<file path="config.mk">
export PLATFORM = ihp-sg13g2
export DESIGN_NAME = serial_shift_engine
export DESIGN_NICKNAME = d
export VERILOG_FILES = /design/src/rtl/serial_shift_engine.sv
export SDC_FILE = /design/constraint.sdc
export NUM_CORES = 1
export LEC_CHECK = 0
export BUFFER_PORTS_ARGS = -buffer_cell sg13g2_buf_2
export CAP_MARGIN = 10
export CELL_PAD_IN_SITES_DETAIL_PLACEMENT = 1
export CELL_PAD_IN_SITES_GLOBAL_PLACEMENT = 1
export CORE_MARGIN = 24
export CORE_UTILIZATION = 39
export CTS_CLUSTER_DIAMETER = 150
export DETAILED_ROUTE_END_ITERATION = 7
export PLACE_DENSITY = 0.89
export SLEW_MARGIN = 15
export SYNTH_ARGS = -nofsm -noshare
export SYNTH_HDL_FRONTEND = slang
export SYNTH_SLANG_ARGS = --single-unit
</file>
<file path="constraint.sdc">
create_clock -name clk -period 0.8 [get_ports clk]
set_clock_uncertainty 0.05 [all_clocks]
set_input_delay 0.08 -clock clk [delete_from_list [all_inputs] [get_ports clk]]
set_output_delay 0.08 -clock clk [all_outputs]
set_load 0.01 [all_outputs]
</file>
<file path="src/rtl/serial_shift_engine.sv">
// Shift register with manual per-edge operations and an automatic multi-bit shift FSM.
// Optional feature: define SERIAL_SHIFT_ROTATE_EN to add a rotate input (exiting bit re-enters).
module serial_shift_engine #(
  parameter int WIDTH = 8,
  localparam int CNT_W = $clog2(WIDTH) + 1
) (
  input  logic             clk,
  input  logic             rst_n,
  input  logic [1:0]       mode,
  input  logic             start,
  input  logic [CNT_W-1:0] shift_len,
  input  logic             dir,
  input  logic [WIDTH-1:0] parallel_in,
  input  logic             serial_in,
  output logic [WIDTH-1:0] parallel_out,
  output logic             serial_out,
  output logic             busy,
  output logic             done
`ifdef SERIAL_SHIFT_ROTATE_EN
  ,
  input  logic             rotate
`endif
);

  typedef enum logic [1:0] {IDLE, SHIFT, DONE} state_t;
  typedef enum logic [1:0] {M_HOLD, M_LEFT, M_RIGHT, M_PLOAD} mode_t;

  state_t           state;
  logic [WIDTH-1:0] mem;
  logic [CNT_W-1:0] cnt;
  logic             dir_q;
  logic             rot_idle;
  logic             rot_shift;

`ifdef SERIAL_SHIFT_ROTATE_EN
  logic rot_q;

  always_ff @(posedge clk or negedge rst_n) begin
    if (!rst_n) begin
      rot_q <= 1'b0;
    end else if (state == IDLE && start) begin
      rot_q <= rotate;
    end
  end

  assign rot_idle  = rotate;
  assign rot_shift = rot_q;
`else
  assign rot_idle  = 1'b0;
  assign rot_shift = 1'b0;
`endif

  logic             eff_dir;
  logic             eff_rot;
  logic             ins_l;
  logic             ins_r;
  logic [WIDTH-1:0] shl;
  logic [WIDTH-1:0] shr;
  logic [CNT_W-1:0] cnt_load;

  // NOTE: every always_comb output gets a default first so no path can infer a latch.
  always_comb begin
    eff_dir = dir;
    eff_rot = rot_idle;
    if (state == SHIFT) begin
      eff_dir = dir_q;
      eff_rot = rot_shift;
    end
    ins_l    = eff_rot ? mem[WIDTH-1] : serial_in;
    ins_r    = eff_rot ? mem[0]       : serial_in;
    shl      = {mem[WIDTH-2:0], ins_l};
    shr      = {ins_r, mem[WIDTH-1:1]};
    cnt_load = (shift_len > CNT_W'(WIDTH)) ? CNT_W'(WIDTH) : shift_len;
  end

  assign parallel_out = mem;
  assign serial_out   = eff_dir ? mem[0] : mem[WIDTH-1];

  // NOTE: sequential state uses non-blocking assignments so every register samples pre-edge values.
  always_ff @(posedge clk or negedge rst_n) begin
    if (!rst_n) begin
      state <= IDLE;
      mem   <= '0;
      cnt   <= '0;
      dir_q <= 1'b0;
      busy  <= 1'b0;
      done  <= 1'b0;
    end else begin
      case (state)
        IDLE: begin
          if (start) begin
            dir_q <= dir;
            cnt   <= cnt_load;
            if (shift_len == '0) begin
              state <= DONE;
              done  <= 1'b1;
            end else begin
              state <= SHIFT;
              busy  <= 1'b1;
            end
          end else begin
            case (mode_t'(mode))
              M_LEFT:  mem <= shl;
              M_RIGHT: mem <= shr;
              M_PLOAD: mem <= parallel_in;
              default: mem <= mem;
            endcase
          end
        end
        SHIFT: begin
          mem <= dir_q ? shr : shl;
          cnt <= cnt - CNT_W'(1);
          if (cnt == CNT_W'(1)) begin
            state <= DONE;
            busy  <= 1'b0;
            done  <= 1'b1;
          end
        end
        default: begin
          state <= IDLE;
          done  <= 1'b0;
        end
      endcase
    end
  end

endmodule

</file>
Yosys cells after proc, flatten, opt, wreduce, memory -nomap -nowiden:

Index checks and enable logic that the tools add are counted.

* flip-flop bits (word level): 17
* input bits: 19
* output and inout port bits: 11
* logic and storage cells: 49

* add/subtract/negate cells: 1
* $lt $le $gt $ge: 1
* equality and inequality tests: 11
* muxes and demuxes: 21
* reductions and logical operators: 9

Operator list (number)
* one-hot mux 8 bit (3 select lines): 1
* 2-to-1 mux 8 bit: 2
* one-hot mux 8 bit (2 select lines): 1
* 2-to-1 mux 1 bit: 8
* 2-to-1 mux 4 bit: 2
* != test 2 bit, second input constant: 4
* one-hot mux 4 bit (2 select lines): 1
* 2-to-1 mux 2 bit: 3
* AND reduction 2 bit: 3
* AND reduction 3 bit: 2
* equality test 2 x 1 -> 1 bit, second input constant: 2
* equality test 2 bit, second input constant: 2
* equality test 4 x 1 -> 1 bit, second input constant: 1
* > comparator 4 bit, second input constant: 1
* logical NOT 4 bit: 1
* != test 4 x 1 -> 1 bit, second input constant: 1
* one-hot mux 1 bit (2 select lines): 2
* one-hot mux 2 bit (2 select lines): 1
* AND reduction 4 bit: 1
* subtractor 4 x 1 -> 4 bit, second input constant: 1
* logical NOT 2 bit: 1
* != test 2 x 1 -> 1 bit, second input constant: 1
* nonzero test 2 bit: 1

Logic depth before layout (Yosys ltp):

Gate-level depths: netlist of the first run.

* depth after elaboration: 4
* mapped depth: 7
* depth with buffers taken out: 4

Worst setup path before layout of the first run:

No wires, ideal clock.

* path type: register to register
* from: register state[0]
* to: register mem[4] (netlist: parallel_out[4])
* setup time: 0.121 ns
* arrival: 0.702 ns
* required time: 0.629 ns
* path slack: -0.073 ns
* stages on the path, launching flop included: 7
* buffers on the path: 2
* clock period less this slack: 0.873 ns
* cell sequence: dfrbpq_1 -> buf_8 -> nor3_1 -> nor3_2 -> buf_8 -> nor2_2 -> a21oi_2

* longest elaborated chain between the ends: 3
* elaborated cells on any way between the ends: 7
* those cells by class: eq/ne: 3; mux: 1; reduce/logical: 3

RTL lines
* start, declared: RTL line 28 `state_t state;`
* start signal, assigned: RTL line 82 `state <= IDLE;`
* start signal, assigned: RTL line 95 `state <= DONE;`
* start signal, assigned: RTL line 98 `state <= SHIFT;`
* logical NOT 2 bit / equality test 2 x 1 -> 1 bit (equally long branches): RTL line 89 `case (state)`
* != test 4 x 1 -> 1 bit (no line), or another cell as far along
* AND reduction 3 bit (no line)
* end signal, assigned: RTL line 103 `M_LEFT: mem <= shl;`
* end signal, assigned: RTL line 104 `M_RIGHT: mem <= shr;`
* end signal, assigned: RTL line 105 `M_PLOAD: mem <= parallel_in;`
* end, declared: RTL line 29 `logic [WIDTH-1:0] mem;`

Parallel ways exist; a longest one is shown, timed or not.
A chain may end at the register's enable or synchronous reset.

Worst setup path in the final report of the first run:

* from: register state[1]
* to: register mem[6] (netlist: parallel_out[6])

The elaborated chain is that of the path after synthesis.

==> results of run 1 <==
==> cell usage after synthesis <==
cell type	number	area share [%]
sg13g2_nor3_2	1	0.75
sg13g2_a21oi_1	32	13
sg13g2_mux2_1	19	16
sg13g2_nor2_1	9	3.0
sg13g2_a21oi_2	2	1.3
sg13g2_nand2_1	12	4.0
sg13g2_a22oi_1	1	0.50
sg13g2_buf_8	4	4.3
sg13g2_nor2b_1	3	1.2
sg13g2_nor4_2	1	1.0
sg13g2_buf_2	3	1.2
sg13g2_dfrbpq_1	17	38
sg13g2_nor4_1	1	0.50
sg13g2_nor2_2	2	1.0
sg13g2_a21o_1	2	1.2
sg13g2_nand2b_2	1	0.67
sg13g2_or4_1	1	0.67
sg13g2_nor2b_2	2	1.2
sg13g2_nand2b_1	9	3.7
sg13g2_inv_1	4	1.0
sg13g2_buf_4	2	1.3
sg13g2_nor3_1	3	1.2
sg13g2_o21ai_1	7	2.9
==> what timing repair did <==
action | CTS | global route
endpoints found under the setup margin | 17 | 18
pin swaps | 3 | 4
setup buffers | 3 | 5
resized for setup | 8 | 34
==> state kept, by name, summed over array words and instances, names as in the netlist <==
name          cells
cnt               4
dir_q             1
state             2
parallel_out      8
done              1
busy              1
==> final cells by class <==
cell class	count	area, sq um
clock buffer	5	72.6
timing repair buffer	77	827
inverter	4	34.5
sequential	17	838
clock inverter	3	16.3
fill	370	2260
multi-input combinational	108	1300
==> per-stage QoR <==
stage | cells | cell area, sq um
floorplan | 138 | 2200
global placement | 198 | 2690
detailed placement | 198 | 2690
CTS | 209 | 2840
global route | 214 | 3090
finish | 214 | 3090
==> cells by family after synthesis <==
kind of cell	Yosys count	synth area share [%]
AOI/OAI and AO/OA	44	19.2
buffers and inverters	13	7.90
DFF	17	38.2
muxes	19	15.8
and+or+nand+nor	45	19.0
==> routing by layer <==
metal	vias to the layer above	track usage, %	share of wire, %
Metal1	645	-	-
Metal2	647	14.6	57
Metal3	34	7.42	39
Metal4	0	0	3.7
Metal5	-	0	0
==> worst max-delay path by stage <==
| stage | from | to | slack (ns) | depth (start not counted) |
|---|---|---|---|---|
| after floorplan | state[0]$_DFFE_PN0P_ | parallel_out[4]$_DFFE_PN0P_ | -0.07 | 6 |
| after global placement | mode[0] | parallel_out[4]$_DFFE_PN0P_ | -0.07 | 6 |
| after detailed placement | state[0]$_DFFE_PN0P_ | parallel_out[0]$_DFFE_PN0P_ | -0.15 | 5 |
| after CTS | state[1]$_DFFE_PN0P_ | serial_out | -0.20 | 4 |
| after global routing | state[1]$_DFFE_PN0P_ | serial_out | -0.24 | 4 |
| final | state[1]$_DFFE_PN0P_ | parallel_out[6]$_DFFE_PN0P_ | -0.20 | 8 |
==> power by group through the flow <==
stage          Combinational (uW)  Sequential [uW]  Clock [uW]
6_report                     3090             1990         472
2_1_floorplan                1430             2020           0
5_1_grt                      3350             2030         515
4_1_cts                      2550             1950         465
3_3_place_gp                 2220             1960           0
3_5_place_dp                 2380             1970           0
==> critical path, stage by stage, from the launching register on <==
cell	delay, ns
sg13g2_dfrbpq_1	0.18
sg13g2_nand2b_2	0.11
sg13g2_buf_1	0.09
sg13g2_buf_8	0.09
sg13g2_buf_8	0.08
sg13g2_buf_2	0.09
sg13g2_a21oi_1	0.08
sg13g2_a21oi_1	0.05
sg13g2_a21oi_1	0.07
==> qor.log, run 1 <==
qor: outcome.run_status finished, violations left
qor: outcome.failed_checks setup timing
qor: synth.netlist_instances 138
qor: grt.globalRouteTotalUtil 5.28%
qor: worst_setup_path.critPathLaunchType register
qor: place.port_buffers 29
qor: floorplanning.die-width 123 microns
qor: power_and_ir_drop.powerDensity 1800 nW/um^2
qor: drt.detailroute.wirelength.metal4 228 microns
qor: floorplanning.placeable_core_region 5340 sq um
qor: place.place_hpwl 4550 microns
qor: cells_and_area.post-route-util 57.8%
qor: cts.clk_transition_reported_paths 0.04 ns
qor: worst_setup_path.worst_setup_path_end_kind register
qor: cts.cts-root-buf sg13g2_buf_4
qor: grt.vias_in_the_first_global_route 1275
qor: cts.cts-htree-levels 2
qor: worst_setup_path.cp_data_required_time 0.82 ns
qor: timing.worstMarginPinSlew 0.187 ns
qor: place.place_congestion 0.499
qor: worst_setup_path.worstRegToRegCells 8
qor: power_and_ir_drop.p_clk_share 8.5%
qor: timing.fanout_violations 0
qor: grt.grt_max_degree 9
qor: timing.fin_setup_tns -2.48 ns
qor: synth.synthesis.area_per_instance 15.8 sq um
qor: power_and_ir_drop.sequentialPowerShare 35.8%
qor: hold_path.worstHoldPathCells 3
qor: cts.total_cts_buffers 5
qor: floorplanning.fp.dieArea 15100 sq um
qor: synth.post_synthesis_register_bit_count 17
qor: drt.drc 0
qor: drt.detail_route.iter0.violations 105
qor: cells_and_area.antenna_diode_count 0
qor: cells_and_area.drive_gt1_share 43.5%
qor: timing.final_hold_slack 0.0270 ns
qor: power_and_ir_drop.p_comb_share 55.6%
qor: grt.first_pass_grt_wire_length 8880 microns
qor: power_and_ir_drop.p_leak 0.141 uW
qor: worst_setup_path.crit_path_max_fanout 7
qor: power_and_ir_drop.internal-power 3580 uW
qor: drt.tritonroute_pass_1_iters 4
qor: floorplanning.io_pins 30
qor: timing.max-slew-margin-rel 92.6%
qor: floorplanning.starting_density_of_the_core 40.8%
qor: flow_run.drv.max_cap_violation_count 0
qor: power_and_ir_drop.finalPower 5550 uW
qor: timing.final_max_slew_viols 0
qor: hold_path.timing.hold.worst_endpoint cnt[1]$_DFFE_PN0P_
qor: power_and_ir_drop.vdd_drop_max 17.5 mV
qor: cts.ctsHoldBuffers 0
qor: floorplanning.die_y 123 microns
qor: synth.synth-seq-area-share 38.2%
qor: grt.overflow 0
qor: cells_and_area.num-nets-final 232
qor: synth.syn_nets 157
qor: cts.clock_latency 0.19 ns
qor: hold_path.min-delay-start shift_len[1]
qor: worst_setup_path.worstSetupPathType register to register
qor: timing.rsz0062_at_grt true
qor: timing.timing_hold_violations_final 0
qor: timing.timing.final.setup_violations 17
qor: cts.clockBufferDepth 2
qor: grt.initial_antenna_violation_count 0
qor: floorplanning.tap_cells 0
qor: drt.route.vias.total 1326
qor: worst_setup_path.worstPathArrival 1.02 ns
qor: drt.overall_routed_net_length 6210 microns
qor: cts.clock_sinks 17
qor: worst_setup_path.rr_startpoint state[1]$_DFFE_PN0P_
qor: drt.drt-vias-per-instance 6.20
qor: cts.tritoncts built
qor: cells_and_area.leading_cell_type_in_the_layout_fill_and_taps_excluded sg13g2_buf_2
qor: cells_and_area.leading_cell_types_in_the_layout_fill_and_taps_excluded sg13g2_buf_2 (42), sg13g2_buf_1 (24), sg13g2_mux2_1 (19), sg13g2_a21oi_1 (19), sg13g2_a21oi_2 (15)
qor: place.pre_cts_ws -0.147 ns
qor: floorplanning.num_rows 19
qor: timing.timing.fmax 998 MHz
qor: cells_and_area.syn2layout_area_growth 41.5%
qor: worst_setup_path.regToRegEndpoint parallel_out[6]$_DFFE_PN0P_
qor: worst_setup_path.reg2reg_slack -0.20 ns
qor: hold_path.hp-class input port to register
qor: timing.final_period_minus_worst_setup_slack 1.00 ns
qor: power_and_ir_drop.total_switching_power 1970 uW
qor: synth.yosys_warnings 1
qor: timing.postLayoutSetupSlackWorst -0.202 ns
qor: drt.final_antenna_net_count 0
qor: drt.routed-wl-metal3 2450 microns
qor: synth.yosysUniqueCellTypes 23
qor: drt.metal2Wirelength 3540 microns
qor: synth.post_syn_area 2180 sq um
qor: power_and_ir_drop.switching_share 35.4%
qor: drt.avgRoutedWirePerCell 29.0 microns
qor: timing.layout_worst_path_cycle_share 125%
Power figures use the tool's default switching activity.
==> inputs of run 2 (changes only) <==
CTS_CLUSTER_SIZE = 5   (was not set)
RECOVER_POWER = 25   (was not set)
==> run 2 against run 1 <==
Net effect: the flow still finishes with violations (setup timing); via count down 0.30%; utilization down 0.068 points; sequential cell count unchanged; highest routed layer unchanged.
==> qor.log, run 2 (synthesized netlist as in run 1, its figures left out) <==
qor: outcome.run_status finished, violations left
qor: outcome.failed_checks setup timing
qor: hold_path.hp-class input port to register
qor: cells_and_area.num-nets-final 232 [unchanged]
qor: hold_path.min-delay-start shift_len[1]
qor: timing.rsz0062_at_grt true
qor: grt.first_pass_grt_wire_length 8880 microns [unchanged]
qor: timing.timing.final.setup_violations 17 [unchanged]
qor: floorplanning.die-width 123 microns [unchanged]
qor: cts.clock_sinks 17 [unchanged]
qor: power_and_ir_drop.internal-power 3580 uW [about the same]
qor: worst_setup_path.critPathLaunchType register
qor: power_and_ir_drop.p_leak 0.141 uW [-0.10%]
qor: worst_setup_path.worstPathArrival 1.02 ns [about the same]
qor: worst_setup_path.worstRegToRegCells 8 [unchanged]
qor: cells_and_area.antenna_diode_count 0 [unchanged]
qor: floorplanning.tap_cells 0 [unchanged]
qor: worst_setup_path.regToRegEndpoint parallel_out[6]$_DFFE_PN0P_
qor: timing.final_period_minus_worst_setup_slack 1.00 ns [+0.0000960 ns]
qor: grt.vias_in_the_first_global_route 1275 [unchanged]
qor: cells_and_area.layout.filler_cells 372 [+0.54%]
qor: power_and_ir_drop.powerDensity 1800 nW/um^2 [+0.13%]
qor: floorplanning.placeable_core_region 5340 sq um [unchanged]
qor: drt.avgRoutedWirePerCell 29.0 microns [about the same]
qor: power_and_ir_drop.p_clk_share 8.5% [about the same]
qor: grt.grt_max_degree 9 [unchanged]
qor: timing.fin_setup_tns -2.48 ns [-0.00447 ns]
qor: place.dpl_cell_area 2690 sq um [unchanged]
qor: grt.globalRouteTotalUtil 5.28% [unchanged]
qor: drt.drc 0 [unchanged]
qor: drt.tritonroute_pass_1_iters 4 [unchanged]
qor: worst_setup_path.worst_setup_path_end_kind register
qor: drt.overall_routed_net_length 6220 microns [about the same]
qor: floorplanning.die_y 123 microns [unchanged]
qor: timing.max-slew-margin-rel 91.1% [-1.5 points]
qor: hold_path.worstHoldPathCells 3 [unchanged]
qor: place.place_congestion 0.499 [unchanged]
qor: power_and_ir_drop.sequentialPowerShare 35.9% [about the same]
qor: cells_and_area.leading_cell_type_in_the_layout_fill_and_taps_excluded sg13g2_buf_2
qor: timing.fanout_violations 0 [unchanged]
qor: power_and_ir_drop.vdd_drop_max 17.5 mV [about the same]
qor: floorplanning.num_rows 19 [unchanged]
qor: power_and_ir_drop.switching_share 35.5% [about the same]
qor: timing.final_max_slew_viols 0 [unchanged]
qor: timing.layout_worst_path_cycle_share 125% [about the same]
qor: drt.routed-wl-metal3 2440 microns [-0.16%]
qor: cells_and_area.leading_cell_types_in_the_layout_fill_and_taps_excluded sg13g2_buf_2 (40), sg13g2_buf_1 (26), sg13g2_mux2_1 (19), sg13g2_a21oi_1 (19), sg13g2_a21oi_2 (15)
qor: worst_setup_path.cp_data_required_time 0.82 ns [about the same]
qor: drt.final_antenna_net_count 0 [unchanged]
qor: cells_and_area.multi_input_comb_area 1300 sq um [unchanged]
qor: timing.postLayoutSetupSlackWorst -0.202 ns [-0.0000960 ns]
qor: cts.clock_latency 0.19 ns [about the same]
qor: worst_setup_path.worstSetupPathType register to register
qor: cts.cts-htree-levels 2 [unchanged]
qor: worst_setup_path.rr_startpoint state[1]$_DFFE_PN0P_
qor: hold_path.timing.hold.worst_endpoint cnt[1]$_DFFE_PN0P_
qor: timing.worstMarginPinSlew 0.223 ns [+0.0364 ns]
qor: flow_run.drv.max_cap_violation_count 0 [unchanged]
qor: cells_and_area.postLayoutCellArea 3080 sq um [-0.12%]
qor: place.place_hpwl 4550 microns [unchanged]
qor: drt.detailroute.wirelength.metal4 205 microns [-10%]
qor: grt.initial_antenna_violation_count 0 [unchanged]
qor: drt.metal2Wirelength 3570 microns [+0.82%]
qor: cts.cts-root-buf sg13g2_buf_4
qor: cts.ctsHoldBuffers 0 [unchanged]
qor: worst_setup_path.reg2reg_slack -0.20 ns [about the same]
qor: floorplanning.io_pins 30 [unchanged]
qor: timing.timing_hold_violations_final 0 [unchanged]
qor: cells_and_area.post-route-util 57.7% [-0.068 points]
qor: power_and_ir_drop.p_comb_share 55.6% [about the same]
qor: cells_and_area.ff_latch_area 838 sq um [unchanged]
qor: grt.overflow 0 [unchanged]
qor: floorplanning.starting_density_of_the_core 40.8% [unchanged]
qor: cells_and_area.largest_register_ff_count 8 [unchanged]
qor: drt.drt-vias-per-instance 6.18 [-0.30%]
qor: timing.timing.fmax 998 MHz [about the same]
qor: power_and_ir_drop.total_switching_power 1970 uW [+0.11%]
qor: timing.final_hold_slack 0.0270 ns [+0.0000344 ns]
qor: place.port_buffers 29 [unchanged]
qor: worst_setup_path.crit_path_max_fanout 7 [unchanged]
qor: cells_and_area.syn2layout_area_growth 41.3%
qor: cts.clk_transition_reported_paths 0.04 ns [about the same]
qor: drt.detail_route.iter0.violations 105 [unchanged]
qor: floorplanning.fp.dieArea 15100 sq um [unchanged]
qor: drt.route.vias.total 1322 [-0.30%]
qor: cts.total_cts_buffers 5 [unchanged]
qor: cells_and_area.drive_gt1_share 42.5% [-0.93 points]
qor: cts.clockBufferDepth 2 [unchanged]
qor: cts.tritoncts built
==> run 2: cell types whose count changed in the layout (fill, tap and decap cells not counted) <==
cell          previous run  this run
sg13g2_buf_1            24        26
sg13g2_buf_2            42        40
==> run 2: cell type report <==
type                    instances  area share [%]
multi-input cells             108            42.1
inverters                       4            1.12
clock inverters                 3           0.529
repair buffers                 77            26.7
flip-flops and latches         17            27.2
clock buffers                   5            2.35
==> run 2: repair_timing <==
item / in CTS / in global routing
endpoints found under the hold margin: 0 / 0
setup buffers: 3 / 5
pin swaps: 3 / 4
resized for setup: 8 / 34
endpoints found under the setup margin: 17 / 18
==> run 2: through the flow <==
stage               std cells  power, uW  setup slack, ns
global route              214       5900           -0.244
finish                    214       5550           -0.202
detailed placement        198       4350           -0.147
floorplan                 138       3440          -0.0709
global placement          198       4180          -0.0678
CTS                       209       4960           -0.198
==> run 2: worst max-delay path: stages, from the launching register on <==
cell             delay [ns]
sg13g2_dfrbpq_1        0.18
sg13g2_nand2b_2        0.11
sg13g2_buf_1           0.09
sg13g2_buf_8           0.09
sg13g2_buf_8           0.08
sg13g2_buf_2           0.09
sg13g2_a21oi_1         0.08
sg13g2_a21oi_1         0.05
sg13g2_a21oi_1         0.07
==> run 2: power by group through the flow <==
stage	sequential (uW)	clock [uW]	combinational, uW
after CTS	1950	465	2550
after global placement	1960	0	2220
after floorplan	2020	0	1430
final	1990	472	3090
after detailed placement	1970	0	2380
after global routing	2030	515	3350
==> run 2: worst max-delay path by stage <==
stage | slack, ns | depth (start not counted) | from | endpoint
2_1_floorplan | -0.07 | 6 | state[0]$_DFFE_PN0P_ | parallel_out[4]$_DFFE_PN0P_
5_1_grt | -0.24 | 4 | state[1]$_DFFE_PN0P_ | serial_out
3_5_place_dp | -0.15 | 5 | state[0]$_DFFE_PN0P_ | parallel_out[0]$_DFFE_PN0P_
3_3_place_gp | -0.07 | 6 | mode[0] | parallel_out[4]$_DFFE_PN0P_
6_report | -0.20 | 8 | state[1]$_DFFE_PN0P_ | parallel_out[6]$_DFFE_PN0P_
4_1_cts | -0.20 | 4 | state[1]$_DFFE_PN0P_ | serial_out
==> run 2: per-layer routing <==
layer | GRT usage, % | share of wire [%] | vias to the layer above
Metal2 | 14.6 | 57 | 648
Metal4 | 0 | 3.3 | 0
Metal1 | - | - | 645
Metal5 | 0 | 0 | -
Metal3 | 7.42 | 39 | 29
==> inputs of run 3 (changes only) <==
CORE_UTILIZATION = 40   (was 39)
CTS_BUF_LIST = sg13g2_buf_4   (was not set)
CTS_CLUSTER_SIZE = 7   (was 5)
PLACE_DENSITY = 0.91   (was 0.89)
RECOVER_POWER = 50   (was 25)
==> run 3 against run 2 <==
Net effect: the flow still finishes with violations (setup timing); clock power is essentially flat; critical path depth down 4; first-iteration DRC count down 7.6%; register-to-register slack about the same; non-clock buffer count fell by 5; cell count shrank 2.3%; via count rose by 2.2%; utilization increased by 3.3 points; sequential share of layout area grew 0.29 points; count of clock-buffer cells in the layout is the same; hold slack got worse by 0.0027 ns.
==> qor.log, run 3 (synthesized netlist as in run 1, its figures left out) <==
qor: timing.fin_setup_tns -2.41 ns [+0.0750 ns]
qor: floorplanning.fp.dieArea 14900 sq um [-1.5%]
qor: floorplanning.tap_cells 0 [unchanged]
qor: cells_and_area.largest_register_ff_count 8 [unchanged]
qor: outcome.failed_checks setup timing
qor: place.port_buffers 29 [unchanged]
qor: drt.detail_route.iter0.violations 97 [-7.6%]
qor: cells_and_area.antenna_diode_count 0 [unchanged]
qor: timing.worstMarginPinSlew 0.271 ns [+0.0483 ns]
qor: cts.ctsHoldBuffers 0 [unchanged]
qor: drt.detailroute.wirelength.metal4 316 microns [+54%]
qor: grt.vias_in_the_first_global_route 1379 [+8.2%]
qor: drt.drc 0 [unchanged]
qor: drt.final_antenna_net_count 0 [unchanged]
qor: grt.overflow 0 [unchanged]
qor: cts.total_cts_buffers 5 [unchanged]
qor: power_and_ir_drop.vdd_drop_max 9.66 mV [-45%]
qor: worst_setup_path.critPathLaunchType register
qor: grt.first_pass_grt_wire_length 10500 microns [+18%]
qor: cts.clock_sinks 17 [unchanged]
qor: worst_setup_path.worstSetupPathType register to output pin
qor: place.place_congestion 0.500 [+0.14%]
qor: drt.overall_routed_net_length 6920 microns [+11%]
qor: place.pre_cts_ws -0.195 ns [-0.0478 ns]
qor: cts.clock_latency 0.20 ns [about the same]
qor: cts.cts-htree-levels 2 [unchanged]
qor: outcome.run_status finished, violations left
qor: drt.drt-vias-per-instance 6.46 [+4.6%]
qor: floorplanning.placeable_core_region 5000 sq um [-6.5%]
qor: worst_setup_path.worst_setup_path_end_kind output pin
qor: floorplanning.die_y 122 microns [-0.77%]
qor: timing.fanout_violations 0 [unchanged]
qor: worst_setup_path.critPathMaxStageDelay 0.20 ns [+0.02 ns]
qor: floorplanning.io_pins 30 [unchanged]
qor: drt.tritonroute_pass_1_iters 4 [unchanged]
qor: worst_setup_path.cpMaxStageDelayCell sg13g2_dfrbpq_2
qor: timing.rsz0062_at_grt true
qor: timing.layout_worst_path_cycle_share 130% [+5.0 points]
qor: power_and_ir_drop.powerDensity 1840 nW/um^2 [+2.4%]
qor: hold_path.hp-class input port to register
qor: timing.max-slew-margin-rel 89.2% [-1.9 points]
qor: floorplanning.num_rows 18 [-1]
qor: flow_run.drv.max_cap_violation_count 0 [unchanged]
qor: worst_setup_path.crit_path_max_fanout 2 [-5]
qor: timing.timing.final.setup_violations 18 [+1]
qor: cts.clockBufferDepth 2 [unchanged]
qor: drt.route.vias.total 1351 [+2.2%]
qor: worst_setup_path.cp_data_required_time 0.67 ns [-0.15 ns]
qor: timing.timing.fmax 959 MHz [-3.9%]
qor: place.place_hpwl 4890 microns [+7.3%]
qor: worst_setup_path.worstPathArrival 0.91 ns [-0.11 ns]
qor: worst_setup_path.path_cells nand2b_2 -> mux2_1 -> mux2_1 -> buf_2
qor: drt.routed-wl-metal3 2470 microns [+0.98%]
qor: drt.metal2Wirelength 4140 microns [+16%]
qor: timing.timing_hold_violations_final 0 [unchanged]
qor: worst_setup_path.cp_common_cell sg13g2_mux2_1
qor: cells_and_area.leading_cell_types_in_the_layout_fill_and_taps_excluded sg13g2_buf_2 (40), sg13g2_buf_1 (22), sg13g2_a21oi_2 (20), sg13g2_mux2_1 (19)
qor: cells_and_area.leading_cell_type_in_the_layout_fill_and_taps_excluded sg13g2_buf_2
qor: worst_setup_path.rr_startpoint state[1]$_DFFE_PN0P_
qor: worst_setup_path.critPathLaunch state[1]$_DFFE_PN0P_
qor: hold_path.min-delay-start shift_len[1]
qor: grt.initial_antenna_violation_count 0 [unchanged]
qor: cells_and_area.num-nets-final 227 [-2.2%]
qor: timing.final_period_minus_worst_setup_slack 1.04 ns [+0.0402 ns]
qor: drt.avgRoutedWirePerCell 33.1 microns [+14%]
qor: floorplanning.die-width 122 microns [-0.77%]
qor: cells_and_area.drive_gt1_share 47.8% [+5.3 points]
qor: timing.postLayoutSetupSlackWorst -0.242 ns [-0.0402 ns]
qor: timing.final_max_slew_viols 0 [unchanged]
qor: cts.cts-root-buf sg13g2_buf_4
qor: cts.clk_transition_reported_paths 0.05 ns [about the same]
qor: floorplanning.starting_density_of_the_core 43.7% [+2.8 points]
qor: cells_and_area.syn2layout_area_growth 39.8%
qor: grt.grt_max_degree 9 [unchanged]
qor: cts.tritoncts built
qor: grt.globalRouteTotalUtil 6.77% [+1.5 points]
qor: power_and_ir_drop.p_leak 0.122 uW [-14%]
## run 3: timing repair
item / CTS / global route
pin swaps: 10 / 6
setup buffers: 10 / 3
setup endpoints to repair: 18 / 22
gates resized for setup: 42 / 17
## run 3: cell type report
class | count | area [sq um]
Fill cell | 344 | 1950
Multi-Input combinational cell | 108 | 1340
Sequential cell | 17 | 838
Timing Repair Buffer | 72 | 758
Clock buffer | 5 | 72.6
Inverter | 4 | 25.4
Clock inverter | 3 | 16.3
## run 3: stage by stage
stage	total power, uW	cell area [sq um]	util, %	hold slack [ns]	cells
after floorplan	3440	2200	-	0.127	138
after global placement	4030	2600	52.1	0.215	192
after detailed placement	4230	2600	52.1	0.220	192
after CTS	5330	2980	59.7	0.0241	207
after global routing	5970	3050	61.1	0.0230	209
final	5620	3050	61.1	0.0243	209
## run 3: path summary, 6_finish.rpt
kind / end / slack (ns) / cells after the start
max reg2reg: cnt[3]$_DFFE_PN0P_ / -0.20 / 5
max in group asynchronous: parallel_out[6]$_DFFE_PN0P_ / 0.31 / 2
min in group asynchronous: cnt[1]$_DFFE_PN0P_ / 0.06 / 1
min reg2reg: busy$_DFFE_PN0P_ / 0.25 / 2
min: cnt[1]$_DFFE_PN0P_ / 0.02 / 3
max: serial_out / -0.24 / 4
## run 3: routing by layer
layer	up-vias	global-route usage, %	part of all wire (%)
Metal1	637	-	-
Metal2	665	20.2	60
Metal3	49	8.13	36
Metal4	0	0.291	4.6
Metal5	-	0	0
## run 3: critical path: cells and delay by family, from the launching register on
kind,cells,cell delay [ns]
and+or+nand+nor,1,0.11
DFF,1,0.20
buffers and inverters,1,0.09
muxes,2,0.32
## run 3: report_power, final
part | internal (uW) | total, uW | switching [uW]
combinational | 1520 | 3140 | 1620
sequential | 1760 | 2010 | 242
clock | 241 | 474 | 233
